[src/rtl/mil_bc_msg_seq_if.sv]
// Word-datapath bundle for the 1553 BC sequencer: transmitter handshake,
// BC->RT data buffer read port, receiver word stream and RT->BC write port.
interface mil_bc_msg_seq_if;
    logic        tx_req;
    logic        tx_cw;
    logic [15:0] tx_dat;
    logic        tx_ack;
    logic        tx_done;
    logic [4:0]  d_addr;
    logic [15:0] d_in;
    logic        rx_ok;
    logic [15:0] rx_dat;
    logic        rx_cw;
    logic        rx_perr;
    logic        rd_we;
    logic [4:0]  rd_addr;
    logic [15:0] rd_dat;

    // Sequencer side.
    modport master (
        output tx_req, tx_cw, tx_dat, d_addr, rd_we, rd_addr, rd_dat,
        input  tx_ack, tx_done, d_in, rx_ok, rx_dat, rx_cw, rx_perr
    );

    // Datapath / buffer side.
    modport slave (
        input  tx_req, tx_cw, tx_dat, d_addr, rd_we, rd_addr, rd_dat,
        output tx_ack, tx_done, d_in, rx_ok, rx_dat, rx_cw, rx_perr
    );
endinterface

[src/rtl/mil_bc_msg_seq.sv]
// MIL-STD-1553 bus-controller message sequencer: one command word in, one
// complete BC<->RT transfer out, finished by a single done pulse and error code.
module mil_bc_msg_seq #(
    parameter int unsigned Fclk   = 50000000,
    parameter int unsigned TXvel  = 1000000,
    parameter int unsigned T_RESP = 14
) (
    input  logic             clk,
    input  logic             rst_n,
    input  logic             start,
    input  logic [15:0]      cmd,
    output logic             busy,
    output logic             done,
    output logic [2:0]       err,
    output logic [15:0]      status,
    mil_bc_msg_seq_if.master bus
);
    localparam int unsigned DIV        = Fclk / TXvel;
    localparam int unsigned DIV_W      = (DIV > 1) ? $clog2(DIV) : 1;
    localparam int unsigned TMO_W      = $clog2(T_RESP + 1);
    localparam logic [4:0]  BCAST_ADDR = 5'd31;

    typedef enum logic [2:0] {
        IDLE, SEND_CMD, SEND_DAT, WAIT_STAT, RECV_DAT, FIN
    } state_t;

    typedef enum logic [2:0] {
        ERR_OK      = 3'd0,
        ERR_TIMEOUT = 3'd1,
        ERR_PARITY  = 3'd2,
        ERR_SYNC    = 3'd3,
        ERR_ADDR    = 3'd4
    } err_t;

    state_t           state_q, state_d;
    logic [15:0]      cmd_q, cmd_d;
    logic [5:0]       n_q, n_d;          // word count, 1..32
    logic [4:0]       idx_q, idx_d;      // current data word index
    logic [DIV_W-1:0] div_q, div_d;      // bit-time divider
    logic [TMO_W-1:0] tmo_q, tmo_d;      // response timeout in bit times
    logic             busy_q, busy_d;
    logic             done_q, done_d;
    err_t             err_q, err_d;
    logic [15:0]      status_q, status_d;
    logic             tx_req_q, tx_req_d;
    logic             tx_cw_q, tx_cw_d;
    logic             rd_we_q, rd_we_d;
    logic [4:0]       rd_addr_q, rd_addr_d;
    logic [15:0]      rd_dat_q, rd_dat_d;

    logic is_tx_mode, is_bcast, last_word, tick, timeout;
    logic fin;
    err_t fin_code;

    assign is_tx_mode = cmd_q[10];
    assign is_bcast   = (cmd_q[15:11] == BCAST_ADDR);
    assign last_word  = ({1'b0, idx_q} == (n_q - 6'd1));
    assign tick       = (div_q == DIV_W'(DIV - 1));
    assign timeout    = tick && (tmo_q == TMO_W'(T_RESP - 1));

    // Next-state logic for the message sequencer and all registered outputs.
    always_comb begin
        // NOTE: every _d starts from its hold value so no branch can infer a latch.
        state_d   = state_q;
        cmd_d     = cmd_q;
        n_d       = n_q;
        idx_d     = idx_q;
        busy_d    = busy_q;
        done_d    = 1'b0;
        err_d     = err_q;
        status_d  = status_q;
        tx_req_d  = tx_req_q;
        tx_cw_d   = tx_cw_q;
        rd_we_d   = 1'b0;
        rd_addr_d = rd_addr_q;
        rd_dat_d  = rd_dat_q;
        fin       = 1'b0;
        fin_code  = ERR_OK;
        div_d     = '0;
        tmo_d     = '0;

        // The response timer only runs while a word is expected from the RT.
        if (state_q == WAIT_STAT || state_q == RECV_DAT) begin
            div_d = tick ? '0 : div_q + DIV_W'(1);
            tmo_d = tick ? tmo_q + TMO_W'(1) : tmo_q;
        end

        case (state_q)
            IDLE: begin
                if (start) begin
                    cmd_d    = cmd;
                    n_d      = (cmd[4:0] == 5'd0) ? 6'd32 : {1'b0, cmd[4:0]};
                    idx_d    = 5'd0;
                    err_d    = ERR_OK;
                    busy_d   = 1'b1;
                    tx_req_d = 1'b1;
                    tx_cw_d  = 1'b1;
                    state_d  = SEND_CMD;
                end
            end

            SEND_CMD, SEND_DAT: begin
                if (tx_req_q) begin
                    if (bus.tx_ack) tx_req_d = 1'b0;
                end else if (bus.tx_done) begin
                    if (state_q == SEND_CMD && !is_tx_mode) begin
                        idx_d    = 5'd0;
                        tx_req_d = 1'b1;
                        tx_cw_d  = 1'b0;
                        state_d  = SEND_DAT;
                    end else if (state_q == SEND_DAT && !last_word) begin
                        idx_d    = idx_q + 5'd1;
                        tx_req_d = 1'b1;
                    end else if (state_q == SEND_DAT && is_bcast) begin
                        fin = 1'b1;
                    end else begin
                        div_d   = '0;
                        tmo_d   = '0;
                        state_d = WAIT_STAT;
                    end
                end
            end

            WAIT_STAT: begin
                if (bus.rx_ok) begin
                    status_d = bus.rx_dat;
                    if (bus.rx_perr) begin
                        fin = 1'b1; fin_code = ERR_PARITY;
                    end else if (!bus.rx_cw) begin
                        fin = 1'b1; fin_code = ERR_SYNC;
                    end else if (bus.rx_dat[15:11] != cmd_q[15:11]) begin
                        fin = 1'b1; fin_code = ERR_ADDR;
                    end else if (is_tx_mode) begin
                        idx_d   = 5'd0;
                        div_d   = '0;
                        tmo_d   = '0;
                        state_d = RECV_DAT;
                    end else begin
                        fin = 1'b1;
                    end
                end else if (timeout) begin
                    fin = 1'b1; fin_code = ERR_TIMEOUT;
                end
            end

            RECV_DAT: begin
                if (bus.rx_ok) begin
                    if (bus.rx_perr) begin
                        fin = 1'b1; fin_code = ERR_PARITY;
                    end else if (bus.rx_cw) begin
                        fin = 1'b1; fin_code = ERR_SYNC;
                    end else begin
                        rd_we_d   = 1'b1;
                        rd_addr_d = idx_q;
                        rd_dat_d  = bus.rx_dat;
                        if (last_word) begin
                            fin = 1'b1;
                        end else begin
                            idx_d = idx_q + 5'd1;
                            div_d = '0;
                            tmo_d = '0;
                        end
                    end
                end else if (timeout) begin
                    fin = 1'b1; fin_code = ERR_TIMEOUT;
                end
            end

            FIN: begin
                busy_d  = 1'b0;
                state_d = IDLE;
            end

            default: state_d = IDLE;
        endcase

        if (fin) begin
            done_d  = 1'b1;
            err_d   = fin_code;
            state_d = FIN;
        end
    end

    // State and output registers; reset aborts any message in flight.
    always_ff @(posedge clk or negedge rst_n) begin
        // NOTE: sequential state uses non-blocking assignments only.
        if (!rst_n) begin
            state_q   <= IDLE;
            cmd_q     <= '0;
            n_q       <= '0;
            idx_q     <= '0;
            div_q     <= '0;
            tmo_q     <= '0;
            busy_q    <= 1'b0;
            done_q    <= 1'b0;
            err_q     <= ERR_OK;
            status_q  <= '0;
            tx_req_q  <= 1'b0;
            tx_cw_q   <= 1'b0;
            rd_we_q   <= 1'b0;
            rd_addr_q <= '0;
            rd_dat_q  <= '0;
        end else begin
            state_q   <= state_d;
            cmd_q     <= cmd_d;
            n_q       <= n_d;
            idx_q     <= idx_d;
            div_q     <= div_d;
            tmo_q     <= tmo_d;
            busy_q    <= busy_d;
            done_q    <= done_d;
            err_q     <= err_d;
            status_q  <= status_d;
            tx_req_q  <= tx_req_d;
            tx_cw_q   <= tx_cw_d;
            rd_we_q   <= rd_we_d;
            rd_addr_q <= rd_addr_d;
            rd_dat_q  <= rd_dat_d;
        end
    end

    assign busy        = busy_q;
    assign done        = done_q;
    assign err         = err_q;
    assign status      = status_q;
    assign bus.tx_req  = tx_req_q;
    assign bus.tx_cw   = tx_cw_q;
    // The data word comes straight from the buffer addressed by the word index.
    assign bus.tx_dat  = (state_q == SEND_CMD) ? cmd_q :
                         (state_q == SEND_DAT) ? bus.d_in : 16'h0000;
    assign bus.d_addr  = idx_q;
    assign bus.rd_we   = rd_we_q;
    assign bus.rd_addr = rd_addr_q;
    assign bus.rd_dat  = rd_dat_q;
endmodule

[src/flat_wrapper.sv]
// flat-port wrapper written by rule: the top's interface ports become plain ports
module mil_bc_msg_seq_flat 
#(
    parameter int unsigned Fclk   = 50000000,
    parameter int unsigned TXvel  = 1000000,
    parameter int unsigned T_RESP = 14
)
  (clk, rst_n, start, cmd, busy, done, err, status, bus_tx_req, bus_tx_cw, bus_tx_dat, bus_d_addr, bus_rd_we, bus_rd_addr, bus_rd_dat, bus_tx_ack, bus_tx_done, bus_d_in, bus_rx_ok, bus_rx_dat, bus_rx_cw, bus_rx_perr);
  mil_bc_msg_seq_if bus_i ();
  input  logic clk;
  input  logic rst_n;
  input  logic start;
  input  logic [15:0] cmd;
  output logic busy;
  output logic done;
  output logic [2:0] err;
  output logic [15:0] status;
  output wire logic [$bits(bus_i.tx_req)-1:0] bus_tx_req;
  output wire logic [$bits(bus_i.tx_cw)-1:0] bus_tx_cw;
  output wire logic [$bits(bus_i.tx_dat)-1:0] bus_tx_dat;
  output wire logic [$bits(bus_i.d_addr)-1:0] bus_d_addr;
  output wire logic [$bits(bus_i.rd_we)-1:0] bus_rd_we;
  output wire logic [$bits(bus_i.rd_addr)-1:0] bus_rd_addr;
  output wire logic [$bits(bus_i.rd_dat)-1:0] bus_rd_dat;
  input wire logic [$bits(bus_i.tx_ack)-1:0] bus_tx_ack;
  input wire logic [$bits(bus_i.tx_done)-1:0] bus_tx_done;
  input wire logic [$bits(bus_i.d_in)-1:0] bus_d_in;
  input wire logic [$bits(bus_i.rx_ok)-1:0] bus_rx_ok;
  input wire logic [$bits(bus_i.rx_dat)-1:0] bus_rx_dat;
  input wire logic [$bits(bus_i.rx_cw)-1:0] bus_rx_cw;
  input wire logic [$bits(bus_i.rx_perr)-1:0] bus_rx_perr;
  assign bus_tx_req = bus_i.tx_req;
  assign bus_tx_cw = bus_i.tx_cw;
  assign bus_tx_dat = bus_i.tx_dat;
  assign bus_d_addr = bus_i.d_addr;
  assign bus_rd_we = bus_i.rd_we;
  assign bus_rd_addr = bus_i.rd_addr;
  assign bus_rd_dat = bus_i.rd_dat;
  assign bus_i.tx_ack = bus_tx_ack;
  assign bus_i.tx_done = bus_tx_done;
  assign bus_i.d_in = bus_d_in;
  assign bus_i.rx_ok = bus_rx_ok;
  assign bus_i.rx_dat = bus_rx_dat;
  assign bus_i.rx_cw = bus_rx_cw;
  assign bus_i.rx_perr = bus_rx_perr;
  mil_bc_msg_seq #(.Fclk(Fclk), .TXvel(TXvel), .T_RESP(T_RESP)) u_core (.clk(clk), .rst_n(rst_n), .start(start), .cmd(cmd), .busy(busy), .done(done), .err(err), .status(status), .bus(bus_i));
endmodule
[config.mk]
export PLATFORM = ihp-sg13g2
export DESIGN_NAME = mil_bc_msg_seq_flat
export DESIGN_NICKNAME = d
export VERILOG_FILES = /design/src/rtl/mil_bc_msg_seq_if.sv /design/src/rtl/mil_bc_msg_seq.sv /design/src/flat_wrapper.sv
export SDC_FILE = /design/constraint.sdc
export NUM_CORES = 1
export LEC_CHECK = 0
export BUFFER_PORTS_ARGS = -buffer_cell sg13g2_buf_1
export CORE_MARGIN = 17
export CORE_UTILIZATION = 53
export CTS_CLUSTER_DIAMETER = 120
export DETAILED_ROUTE_END_ITERATION = 10
export PLACE_DENSITY = 0.79
export SLEW_MARGIN = 20
export SYNTH_ARGS = -nofsm -noshare
export SYNTH_HDL_FRONTEND = slang
export SYNTH_SLANG_ARGS = --single-unit
[constraint.sdc]
create_clock -name clk -period 2 [get_ports clk]
set_clock_uncertainty 0.2 [all_clocks]
set_input_delay 0.2 -clock clk [delete_from_list [all_inputs] [get_ports clk]]
set_output_delay 0.2 -clock clk [all_outputs]
set_load 0.1 [all_outputs]
==> summary.md, run 1 <==
| Metric | Value |
|---|---|
| Status | `finished with violations` |
| Failing checks | `fanout limit` |
| Post-Syn Area per Cell | `18.9 µm²` |
| Cell Area, Synth | `7400 µm²` |
| WL/cell | `31.2 µm` |
| Cells after DPL | `527` |
| Post-synthesis sequential area ratio | `0.529` |
| Slew headroom | `0.821` |
| Worst-path clk slew | `0.03 ns` |
| Unique masters post-synth | `31` |
| Final Setup Violations | `0` |
| Filler Cells Inserted | `544` |
| Clock share of power | `0.123` |
| Synth top area share | `0.529` |
| P per Cell Area | `854 nW/µm²` |
| Synth warnings | `1` |
| Routed length on Metal4 | `748 µm` |
| Max-cap viol count | `0` |
| Vias in the first global route | `3798` |
| Final TNS setup | `0 ns` |
| Final nets | `639` |
| Reg2Reg Depth | `7` |
| Port Buffers | `121` |
| Synthesis-to-finish area growth | `29.9%` |
| Full die area | `23200 µm²` |
| Cell taking the most area after synthesis | `dfrbpq_1` |
| Initial Utilization | `0.555` |
| CP Capture Type | `output port` |
| Syn Inst Count | `391` |
| Std-Cell Rows | `30` |
| Vias | `3744` |
| RSZ-0062 raised after global routing | `no` |
| Max-slew violations | `0` |
| Die Span X | `152 µm` |
| CORE AREA | `13300 µm²` |
| Num CTS Buffers | `17` |
| Clock buffer depth | `2` |
| Dpl hpwl | `12800 µm` |
| Final Hold Viols | `0` |
| Critical path fanouts, max | `7` |
| Peak supply drop | `0.0148 V` |
| Clk sinks | `80` |
| Tap cells | `0` |
| Reg-to-reg startpoint | `u_core.bus.d_addr[2]$_DFFE_PN0P_` |
| Static Leak | `0.315 µW` |
| Critical path type | `reg2out` |
| GRT Total Usage | `0.107` |
| CTS tree | `built` |
| I/O Pins | `122` |
| Total Wirelength | `18100 µm` |
| First-pass GRT wire length | `27900 µm` |
| Min cycle time layout | `1.89 ns` |
| DIE HEIGHT | `152 µm` |
| #FFs+latches synth | `80` |
| Worst Slack Setup Final | `0.108 ns` |
| Period utilization | `0.946` |
| Clk root buf | `buf_4` |
| Diodes inserted | `0` |
| Internal | `4720 µW` |
| Metal2 WL | `9910 µm` |
| Final Non-Filler Cells | `581` |
| Number of H-tree levels | `4` |
| Setup WS pre-CTS | `0.230 ns` |
| Max-fanout violation count | `1` |
| DRC Markers | `0` |
| Util after Layout | `0.721` |
| Final Wtd Congestion | `0.589` |
| Pin count of the biggest net entering global routing | `17` |
| FMAX | `529 MHz` |
| Routed wl Metal3 | `7480 µm` |
| HP Class | `in2async` |
| Net Count, Synth | `447` |
| Psw | `3490 µW` |
| Detail Route Antenna Nets | `0` |
| Layout cell share with drive strength beyond 1 | `0.0878` |
| Synth top area cells | `dfrbpq_1 (53%), mux2_1 (13%), nor2_1 (2.7%), xor2_1 (2.7%), a22oi_1 (2.6%)` |
| Initial antenna violation count | `0` |
| Clock latency on the worst-skew pair | `0.34 ns` |
| Req. time, crit path | `1.60 ns` |
| Via density | `6.44` |
| Crit start category | `register` |
| Sw Ratio | `0.425` |
| Final Cell Area | `9620 µm²` |
| DR pass1 iterations | `4` |
| Logic pwr share | `0.483` |
| Reg2reg setup slack | `0.19 ns` |
| DP Area | `8620 µm²` |
| CP arrival | `1.49 ns` |
| Initial DRC count | `226` |
| Remaining global-route overflow | `0` |
| FF-to-FF End | `u_core.bus.d_addr[3]$_DFFE_PN0P_` |
| Sequential share of power | `0.394` |
| Worst slew pin tran | `0.450 ns` |
## cells by family (layout without fill, tap and decap cells)
group,count (synthesis),count (layout),share of synthesized area
AO/OA/AOI/OAI,62,62,0.0881
XOR/XNOR,19,19,0.0372
buffers and inverters,53,243,0.0505
flip-flops,80,80,0.529
multiplexers,55,55,0.135
AND/OR/NAND/NOR,122,122,0.160
## final cells by class
| type | count | area [µm²] | share of cell area |
|---|---|---|---|
| multi-input combinational | 258 | 3130 | 0.325 |
| sequential | 80 | 3920 | 0.407 |
| clock buffer | 17 | 392 | 0.0407 |
| inverter | 27 | 147 | 0.0153 |
| timing repair buffer | 199 | 2030 | 0.211 |
## placed cells by master (no fill, tap or decap), types with 2 or more instances in the layout
master         instances
buf_4                  3
mux2_1                55
a21o_1                 7
nand3_1                5
nand2b_1              13
nor2_1                28
nor2b_2                2
dlygate4sd3_1         35
nand4_1                3
nor3_1                12
or2_1                  4
and3_1                 2
a22oi_1               18
nor2b_1                4
and2_1                 6
nor4_2                 3
xor2_1                14
nor3_2                 3
or4_1                  2
nor4_1                 7
nand2_1               11
buf_2                  7
buf_8                 31
xnor2_1                5
or3_1                  8
a221oi_1               5
dfrbpq_1              80
buf_1                140
o21ai_1               14
nand3b_1               7
inv_1                 27
a21oi_1               17
## flip-flops by register name (all words and copies together), names as in the netlist
register,cells
u_core.status,16
u_core.bus.d_addr,5
u_core.div_q,6
u_core.bus.rd_we,1
u_core.bus.tx_cw,1
u_core.cmd_q,16
u_core.bus.rd_addr,5
u_core.tmo_q,4
u_core.bus.rd_dat,16
u_core.done,1
u_core.state_q,3
u_core.busy,1
u_core.bus.tx_req,1
u_core.n_q,1
u_core.err,3
## layer usage
layer / vias to the layer above / GRT usage / part of all wire
Metal5: - / 0 / 0
Metal4: 0 / 0.00374 / 0.041
Metal3: 144 / 0.152 / 0.41
Metal2: 1788 / 0.292 / 0.55
Metal1: 1812 / - / -
## through the flow
stage	hold slack [ns]	power (µW)
2_1_floorplan	0.0956	6110
3_3_place_gp	0.0939	6960
3_5_place_dp	0.0914	7050
4_1_cts	0.000774	8120
5_1_grt	0.00289	8530
6_report	0.00531	8220
## synth_stat cells
master and n:
and2_1 7, dfrbpq_1 80, o21ai_1 14, a21o_1 7, a221oi_1 5, or4_1 2
buf_1 11, nand3b_1 7, a21oi_1 17, nand3_1 5, buf_2 13, nor3_1 13
nor4_1 7, nand2b_1 13, nand2_1 11, or3_1 8, nor2_1 28, nor2b_1 6
and4_1 1, xnor2_1 5, and3_1 2, buf_4 2, a21oi_2 1, xor2_1 14
a22oi_1 18, nor3_2 2, inv_1 27, mux2_1 55, or2_1 4, nor4_2 3
nand4_1 3
## worst max path at each step
stage	start	endpoint	slack, ns	depth (start not counted)
after floorplan	u_core.bus.d_addr[2]$_DFFE_PN0P_	u_core.err[0]$_DFFE_PN0P_	0.20	7
after global placement	u_core.state_q[0]$_DFFE_PN0P_	u_core.bus.d_addr[2]$_DFFE_PN0P_	0.29	8
after detailed placement	u_core.bus.d_addr[4]$_DFFE_PN0P_	u_core.bus.d_addr[3]$_DFFE_PN0P_	0.23	7
after CTS	u_core.state_q[0]$_DFFE_PN0P_	bus_tx_dat[14]	0.03	7
after global routing	u_core.state_q[1]$_DFFE_PN0P_	bus_tx_dat[0]	0.004	7
final	u_core.state_q[1]$_DFFE_PN0P_	bus_tx_dat[9]	0.11	7
## critical path, cell delays in order (launching register included)
cell and delay, ns:
dfrbpq_1 0.23, buf_1 0.16, buf_2 0.15, and2_2 0.17, buf_2 0.13, a22oi_1 0.11, inv_1 0.09, buf_8 0.12
## power by group through the flow
stage          Sequential [µW]  Combinational, µW  Clock [µW]
4_1_cts                   3220               3890        1010
3_5_place_dp              3230               3820           0
6_report                  3240               3970        1010
5_1_grt                   3280               4170        1080
2_1_floorplan             4310               1800           0
3_3_place_gp              3210               3750           0
## what timing repair did
item,CTS,global route
pin swaps,0,0
cloned,0,0
hold buffers,35,0
hold endpoints to repair,51,0
resized for setup,2,7
setup buffers,0,2
endpoints found under the setup margin,4,14
Note: power is estimated with default switching activity, not from simulation.
==> run 2, diff against run 1 <==
--- a/config.mk
+++ b/config.mk
@@ -10,6 +10,7 @@
 export CORE_UTILIZATION = 53
 export CTS_CLUSTER_DIAMETER = 120
 export DETAILED_ROUTE_END_ITERATION = 10
+export HOLD_SLACK_MARGIN = 0.08
 export PLACE_DENSITY = 0.79
 export SLEW_MARGIN = 20
 export SYNTH_ARGS = -nofsm -noshare
==> run 2 against run 1 <==
Against the previous run:
- the run still ends with fanout limit unresolved
- final area grew 0.36%
- register-to-register slack hardly changed
- flip-flop and latch count unchanged
- global-route usage is 0.060 points lower
- sequential share of layout area down 0.15 points
- setup slack worse by 0.0090 ns
- combinational power is essentially flat
- critical endpoint is now bus_tx_dat[8]
==> summary.md, run 2 (synthesis results as in run 1) <==
| Metric | Value |
|---|---|
| Number of H-tree levels | `4` |
| Setup WS pre-CTS | `0.230 ns` |
| Storage cell area | `3920 µm²` |
| CP arrival | `1.50 ns` |
| DR pass1 iterations | `4` |
| Period utilization | `0.950` |
| Final Cell Area | `9650 µm²` |
| WL/cell | `31.0 µm` |
| P per Cell Area | `850 nW/µm²` |
| Diodes inserted | `0` |
| Final nets | `640` |
| Detail Route Antenna Nets | `0` |
| Peak supply drop | `0.0173 V` |
| Most frequent cells in the layout | `buf_1 (138), dfrbpq_1 (80), mux2_1 (55), dlygate4sd3_1 (38), buf_8 (31)` |
| DRC Markers | `0` |
| Crit-path cells | `buf_2 -> buf_2 -> and2_2 -> buf_1 -> a22oi_1 -> inv_1 -> buf_8` |
| Max-fanout violation count | `1` |
| CP max-delay cell | `dfrbpq_1` |
| Vias in the first global route | `3805` |
| Max-slew violations | `0` |
| Status | `finished with violations` |
| Tap cells | `0` |
| Worst stage delay on the critical path | `0.24 ns` |
| CP Capture Type | `output port` |
| DP Area | `8620 µm²` |
| Clock share of power | `0.122` |
| Remaining global-route overflow | `0` |
| Worst slew pin tran | `0.449 ns` |
| Filler Cells Inserted | `543` |
| Clock buffer depth | `2` |
| Static Leak | `0.313 µW` |
| Logic pwr share | `0.484` |
| Clk root buf | `buf_4` |
| Initial DRC count | `262` |
| Full die area | `23200 µm²` |
| Clk sinks | `80` |
| CTS tree | `built` |
| Initial Utilization | `0.555` |
| Buf/Inv on CP | `5` |
| First-pass GRT wire length | `28000 µm` |
| Initial antenna violation count | `0` |
| Critical path type | `reg2out` |
| Req. time, crit path | `1.60 ns` |
| CP most frequent cell | `buf_2` |
| Crit start category | `register` |
| RSZ-0062 raised after global routing | `no` |
| Slew headroom | `0.821` |
| Internal | `4720 µW` |
| Failing checks | `fanout limit` |
| Worst-path clk slew | `0.03 ns` |
| Pin count of the biggest net entering global routing | `17` |
| Final Setup Violations | `0` |
| Num CTS Buffers | `17` |
| Clock latency on the worst-skew pair | `0.33 ns` |
| Dpl hpwl | `12800 µm` |
| Via density | `6.37` |
| Layout cell share with drive strength beyond 1 | `0.0876` |
| Port Buffers | `121` |
| Synthesis-to-finish area growth | `30.4%` |
| FMAX | `526 MHz` |
| Std-Cell Rows | `30` |
| HP Class | `reg2reg` |
| Sw Ratio | `0.424` |
| Max-cap viol count | `0` |
| Commonest non-fill, non-tap cell in the layout | `buf_1` |
| I/O Pins | `122` |
| Vias | `3706` |
| Final Wtd Congestion | `0.589` |
| Critical path fanouts, max | `7` |
| Final Hold Viols | `0` |
| GRT Total Usage | `0.107` |
| Multi-input logic area | `3130 µm²` |
| Final TNS setup | `0 ns` |
| Worst path top cell family by delay | `buffers and inverters` |
| Die Span X | `152 µm` |
| Total Wirelength | `18100 µm` |
| Sequential share of power | `0.394` |
| Min cycle time layout | `1.90 ns` |
| DIE HEIGHT | `152 µm` |
| Psw | `3480 µW` |
| CORE AREA | `13300 µm²` |
| Worst Slack Setup Final | `0.0990 ns` |
## run 2: cell types whose count changed in the layout (fill, tap and decap cells not counted), sizes merged
cell         before  now
buf             181  179
dlygate4sd3      35   38
## run 2: final cells by class
cell class	count	area share
clock buffer	17	0.0406
inverter	27	0.0152
multi-input combinational	258	0.324
sequential	80	0.406
timing repair buffer	200	0.214
## run 2: final timing paths
check	start	to	slack, ns	depth (start not counted)
hold / removal	u_core.busy$_DFFE_PN0P_	u_core.busy$_DFFE_PN0P_	0.10	2
hold reg to reg	u_core.busy$_DFFE_PN0P_	u_core.busy$_DFFE_PN0P_	0.10	2
setup / recovery	u_core.state_q[1]$_DFFE_PN0P_	bus_tx_dat[8]	0.1	7
max in group asynchronous	rst_n	u_core.status[5]$_DFFE_PN0P_	0.71	4
min in group asynchronous	rst_n	u_core.div_q[2]$_DFF_PN0_	0.36	2
setup reg to reg	u_core.bus.d_addr[2]$_DFFE_PN0P_	u_core.bus.d_addr[3]$_DFFE_PN0P_	0.18	7
## run 2: timing repair
item,4_1_cts,5_1_grt
hold buffers,38,0
resized for setup,2,7
setup buffers,0,0
endpoints found under the hold margin,60,0
setup endpoints to repair,4,14
## run 2: power groups by stage
stage	clock network, µW	registers [µW]	logic (µW)
6_report	1000	3230	3970
5_1_grt	1080	3280	4170
4_1_cts	1010	3220	3900
3_5_place_dp	0	3230	3820
3_3_place_gp	0	3210	3750
2_1_floorplan	0	4310	1800
## run 2: metrics by stage
stage	utilization	std cells	hold WS (ns)	total power, µW
5_1_grt	0.724	582	0.109	8520
2_1_floorplan	-	391	0.0956	6110
3_5_place_dp	0.646	527	0.0914	7050
3_3_place_gp	0.646	527	0.0939	6960
4_1_cts	0.722	582	0.0853	8130
6_report	0.724	582	0.103	8210
## run 2: per-layer routing
metal / global-route usage / wire length [µm]
Metal3: 0.153 / 7510
Metal5: 0 / 15
Metal2: 0.287 / 9660
Metal4: 0.00512 / 872
## run 2: worst reg2reg max path: stages, from the launching register on
cell and delay, ns:
dfrbpq_1 0.26, xor2_1 0.19, nor2_1 0.07, a221oi_1 0.38, nor3_2 0.13, buf_1 0.16
nor4_1 0.18, mux2_1 0.13
==> run 3, diff against run 2 <==
--- a/config.mk
+++ b/config.mk
@@ -5,6 +5,7 @@
 export SDC_FILE = /design/constraint.sdc
 export NUM_CORES = 1
 export LEC_CHECK = 0
+export ABC_AREA = 1
 export BUFFER_PORTS_ARGS = -buffer_cell sg13g2_buf_1
 export CORE_MARGIN = 17
 export CORE_UTILIZATION = 53
==> run 3 against run 2 <==
Against the previous run:
- the run still ends with fanout limit unresolved
- clock power is essentially flat
- combinational power shrank 9.3%
- critical endpoint is now bus_tx_dat[12]
- cell count grew 20%
==> summary.md, run 3 <==
| Metric | Value |
|---|---|
| Max-fanout violation count | `1` |
| Slew headroom | `0.823` |
| Status | `finished with violations` |
| Final nets | `754` |
| Max-slew violations | `0` |
| Req. time, crit path | `1.60 ns` |
| Clk root buf | `buf_4` |
| Top cells by count, synth | `nand2_1 (92), dfrbpq_1 (80), nor2_1 (76), inv_1 (67), o21ai_1 (43)` |
| P per Cell Area | `832 nW/µm²` |
| Final Wtd Congestion | `0.553` |
| Number of H-tree levels | `4` |
| Logic pwr share | `0.462` |
| Most frequent cells in the layout | `buf_1 (145), nand2_1 (92), dfrbpq_1 (80), nor2_1 (76), inv_1 (67)` |
| Worst slew pin tran | `0.443 ns` |
| Setup WS pre-CTS | `0.111 ns` |
| Sw Ratio | `0.445` |
| First-pass GRT wire length | `24900 µm` |
| Clk sinks | `80` |
| Worst-path clk slew | `0.03 ns` |
| CP startpoint | `u_core.state_q[0]$_DFFE_PN0P_` |
| Diodes inserted | `0` |
| Reg2Reg Depth | `13` |
| Initial DRC count | `264` |
| Detail Route Antenna Nets | `0` |
| DR pass1 iterations | `5` |
| CORE AREA | `13200 µm²` |
| Critical path type | `reg2out` |
| Synth top area share | `0.544` |
| Peak supply drop | `0.00932 V` |
| Hold path depth | `2` |
| Final Setup Violations | `0` |
| Count leader, synth | `nand2_1` |
| Critical path fanouts, max | `8` |
| Vias | `3879` |
| Design Power | `7800 µW` |
| Hold path startpoint | `u_core.bus.tx_cw$_DFFE_PN0P_` |
| Synth top area cells | `dfrbpq_1 (54%), nand2_1 (9.3%), nor2_1 (7.7%), o21ai_1 (5.4%), a21oi_1 (5.3%)` |
| Net Count, Synth | `545` |
| Psw | `3480 µW` |
| Final Hold Viols | `0` |
| Num CTS Buffers | `17` |
| CP most frequent cell | `inv_1` |
| Initial antenna violation count | `0` |
| Synthesis-to-finish area growth | `30.1%` |
| CP Capture Type | `output port` |
| Pin count of the biggest net entering global routing | `17` |
| Clock latency on the worst-skew pair | `0.33 ns` |
| Clock buffer depth | `2` |
| Worst stage delay on the critical path | `0.25 ns` |
| Remaining global-route overflow | `0` |
| Via density | `5.57` |
| Crit start category | `register` |
| Reg-to-reg startpoint | `u_core.state_q[2]$_DFFE_PN0P_` |
| DRC Markers | `0` |
| Full die area | `22700 µm²` |
| I/O Pins | `122` |
| WL/cell | `22.6 µm` |
| Die Span X | `151 µm` |
| Crit-path cells | `inv_1 -> nor3_2 -> inv_1 -> buf_1 -> o21ai_1 -> buf_2` |
| Tap cells | `0` |
| DIE HEIGHT | `151 µm` |
| Total Wirelength | `15700 µm` |
| Synth warnings | `1` |
| HP Class | `reg2reg` |
| FMAX | `529 MHz` |
| Period utilization | `0.946` |
| Dpl hpwl | `12200 µm` |
| Util after Layout | `0.712` |
| Cell taking the most area after synthesis | `dfrbpq_1` |
| Cell Area, Synth | `7210 µm²` |
| Post-synthesis sequential area ratio | `0.544` |
| Internal | `4330 µW` |
| Max-cap viol count | `0` |
| Commonest non-fill, non-tap cell in the layout | `buf_1` |
| Min cycle time layout | `1.89 ns` |
| Static Leak | `0.300 µW` |
| Sequential share of power | `0.412` |
| Vias in the first global route | `3891` |
| CP arrival | `1.49 ns` |
| Port Buffers | `121` |
| Filler Cells Inserted | `618` |
| GRT Total Usage | `0.0963` |
| Layout cell share with drive strength beyond 1 | `0.0632` |
| Post-Syn Area per Cell | `14.7 µm²` |
| CP max-delay cell | `dfrbpq_1` |
| Ys flop type | `dfrbpq_1` |
| Std-Cell Rows | `30` |
| #FFs+latches synth | `80` |
| Unique masters post-synth | `25` |
| Worst Slack Setup Final | `0.109 ns` |
| Failing checks | `fanout limit` |
| Initial Utilization | `0.547` |
| CTS tree | `built` |
| Syn Inst Count | `489` |
| Clock share of power | `0.126` |
run 3: cell count changes after synthesis, moves of 11 or more:
cell | before | now
a22oi_1 | 18 | 1
mux2_1 | 55 | 2
a21oi_1 | 17 | 42
nand2b_1 | 13 | 2
o21ai_1 | 14 | 43
nor2_1 | 28 | 76
inv_1 | 27 | 67
nand2_1 | 11 | 92
nand3_1 | 5 | 19
xor2_1 | 14 | 2
buf_2 | 13 | 0
run 3: cell type report:
| cell class | instances | area (µm²) | share of cell area |
|---|---|---|---|
| Sequential cell | 80 | 3920 | 0.418 |
| Multi-Input combinational cell | 327 | 2810 | 0.299 |
| Timing Repair Buffer | 204 | 1890 | 0.202 |
| Clock buffer | 17 | 392 | 0.0418 |
| Inverter | 68 | 372 | 0.0397 |
run 3: power by group through the flow:
stage | combinational, µW | sequential, µW | clock, µW
6_report | 3600 | 3220 | 986
5_1_grt | 3820 | 3260 | 1060
4_1_cts | 3570 | 3210 | 1000
3_5_place_dp | 3490 | 3230 | 0
3_3_place_gp | 3440 | 3220 | 0
2_1_floorplan | 1520 | 4510 | 0
run 3: cells by family (layout without fill, tap and decap cells):
logic type             after synthesis  after routing  share of synthesized area
AND/OR/NAND/NOR                    223            223                      0.243
AO/OA/AOI/OAI                       88             88                      0.112
buffers and inverters               82            289                     0.0680
flip-flops                          80             80                      0.544
XOR/XNOR                            14             14                     0.0282
multiplexers                         2              2                    0.00504
run 3: per-layer routing:
metal / wire (µm) / up-vias / share of wire / track usage
Metal4: 610 / 0 / 0.039 / 0.00245
Metal3: 6640 / 117 / 0.42 / 0.143
Metal1: - / 2027 / - / -
Metal2: 8470 / 1735 / 0.54 / 0.252
Metal5: 0 / - / 0 / 0
run 3: final timing paths:
path,endpoint,slack (ns)
worst max-delay path,bus_tx_dat[12],0.11
worst min-delay path,u_core.bus.tx_cw$_DFFE_PN0P_,0.09
worst max register to register,u_core.bus.d_addr[4]$_DFFE_PN0P_,0.17
worst min register to register,u_core.bus.tx_cw$_DFFE_PN0P_,0.09
max in group asynchronous,u_core.cmd_q[4]$_DFFE_PN0P_,1.04
min in group asynchronous,u_core.bus.tx_req$_DFFE_PN0P_,0.10
run 3: worst max-delay path, delay by kind of cell (launching register included):
| kind | cells | cell delay [ns] |
|---|---|---|
| flops | 1 | 0.25 |
| compound gates | 1 | 0.14 |
| buf+inv | 4 | 0.58 |
| simple gates | 1 | 0.19 |
run 3: metrics by stage:
stage / cell area [µm²] / instances / hold slack, ns / setup TNS, ns
final: 9380 / 696 / 0.0872 / 0
after floorplan: 7210 / 489 / 0.0596 / 0
after global placement: 8280 / 634 / 0.0730 / 0
after CTS: 9340 / 692 / 0.0890 / 0
after detailed placement: 8280 / 634 / 0.0793 / 0
after global routing: 9380 / 696 / 0.113 / -0.00613
run 3: timing repair:
action	CTS	global route
setup endpoints to repair	0	20
gates resized for setup	0	1
endpoints found under the hold margin	55	0
setup buffers	0	4
hold buffers	41	0
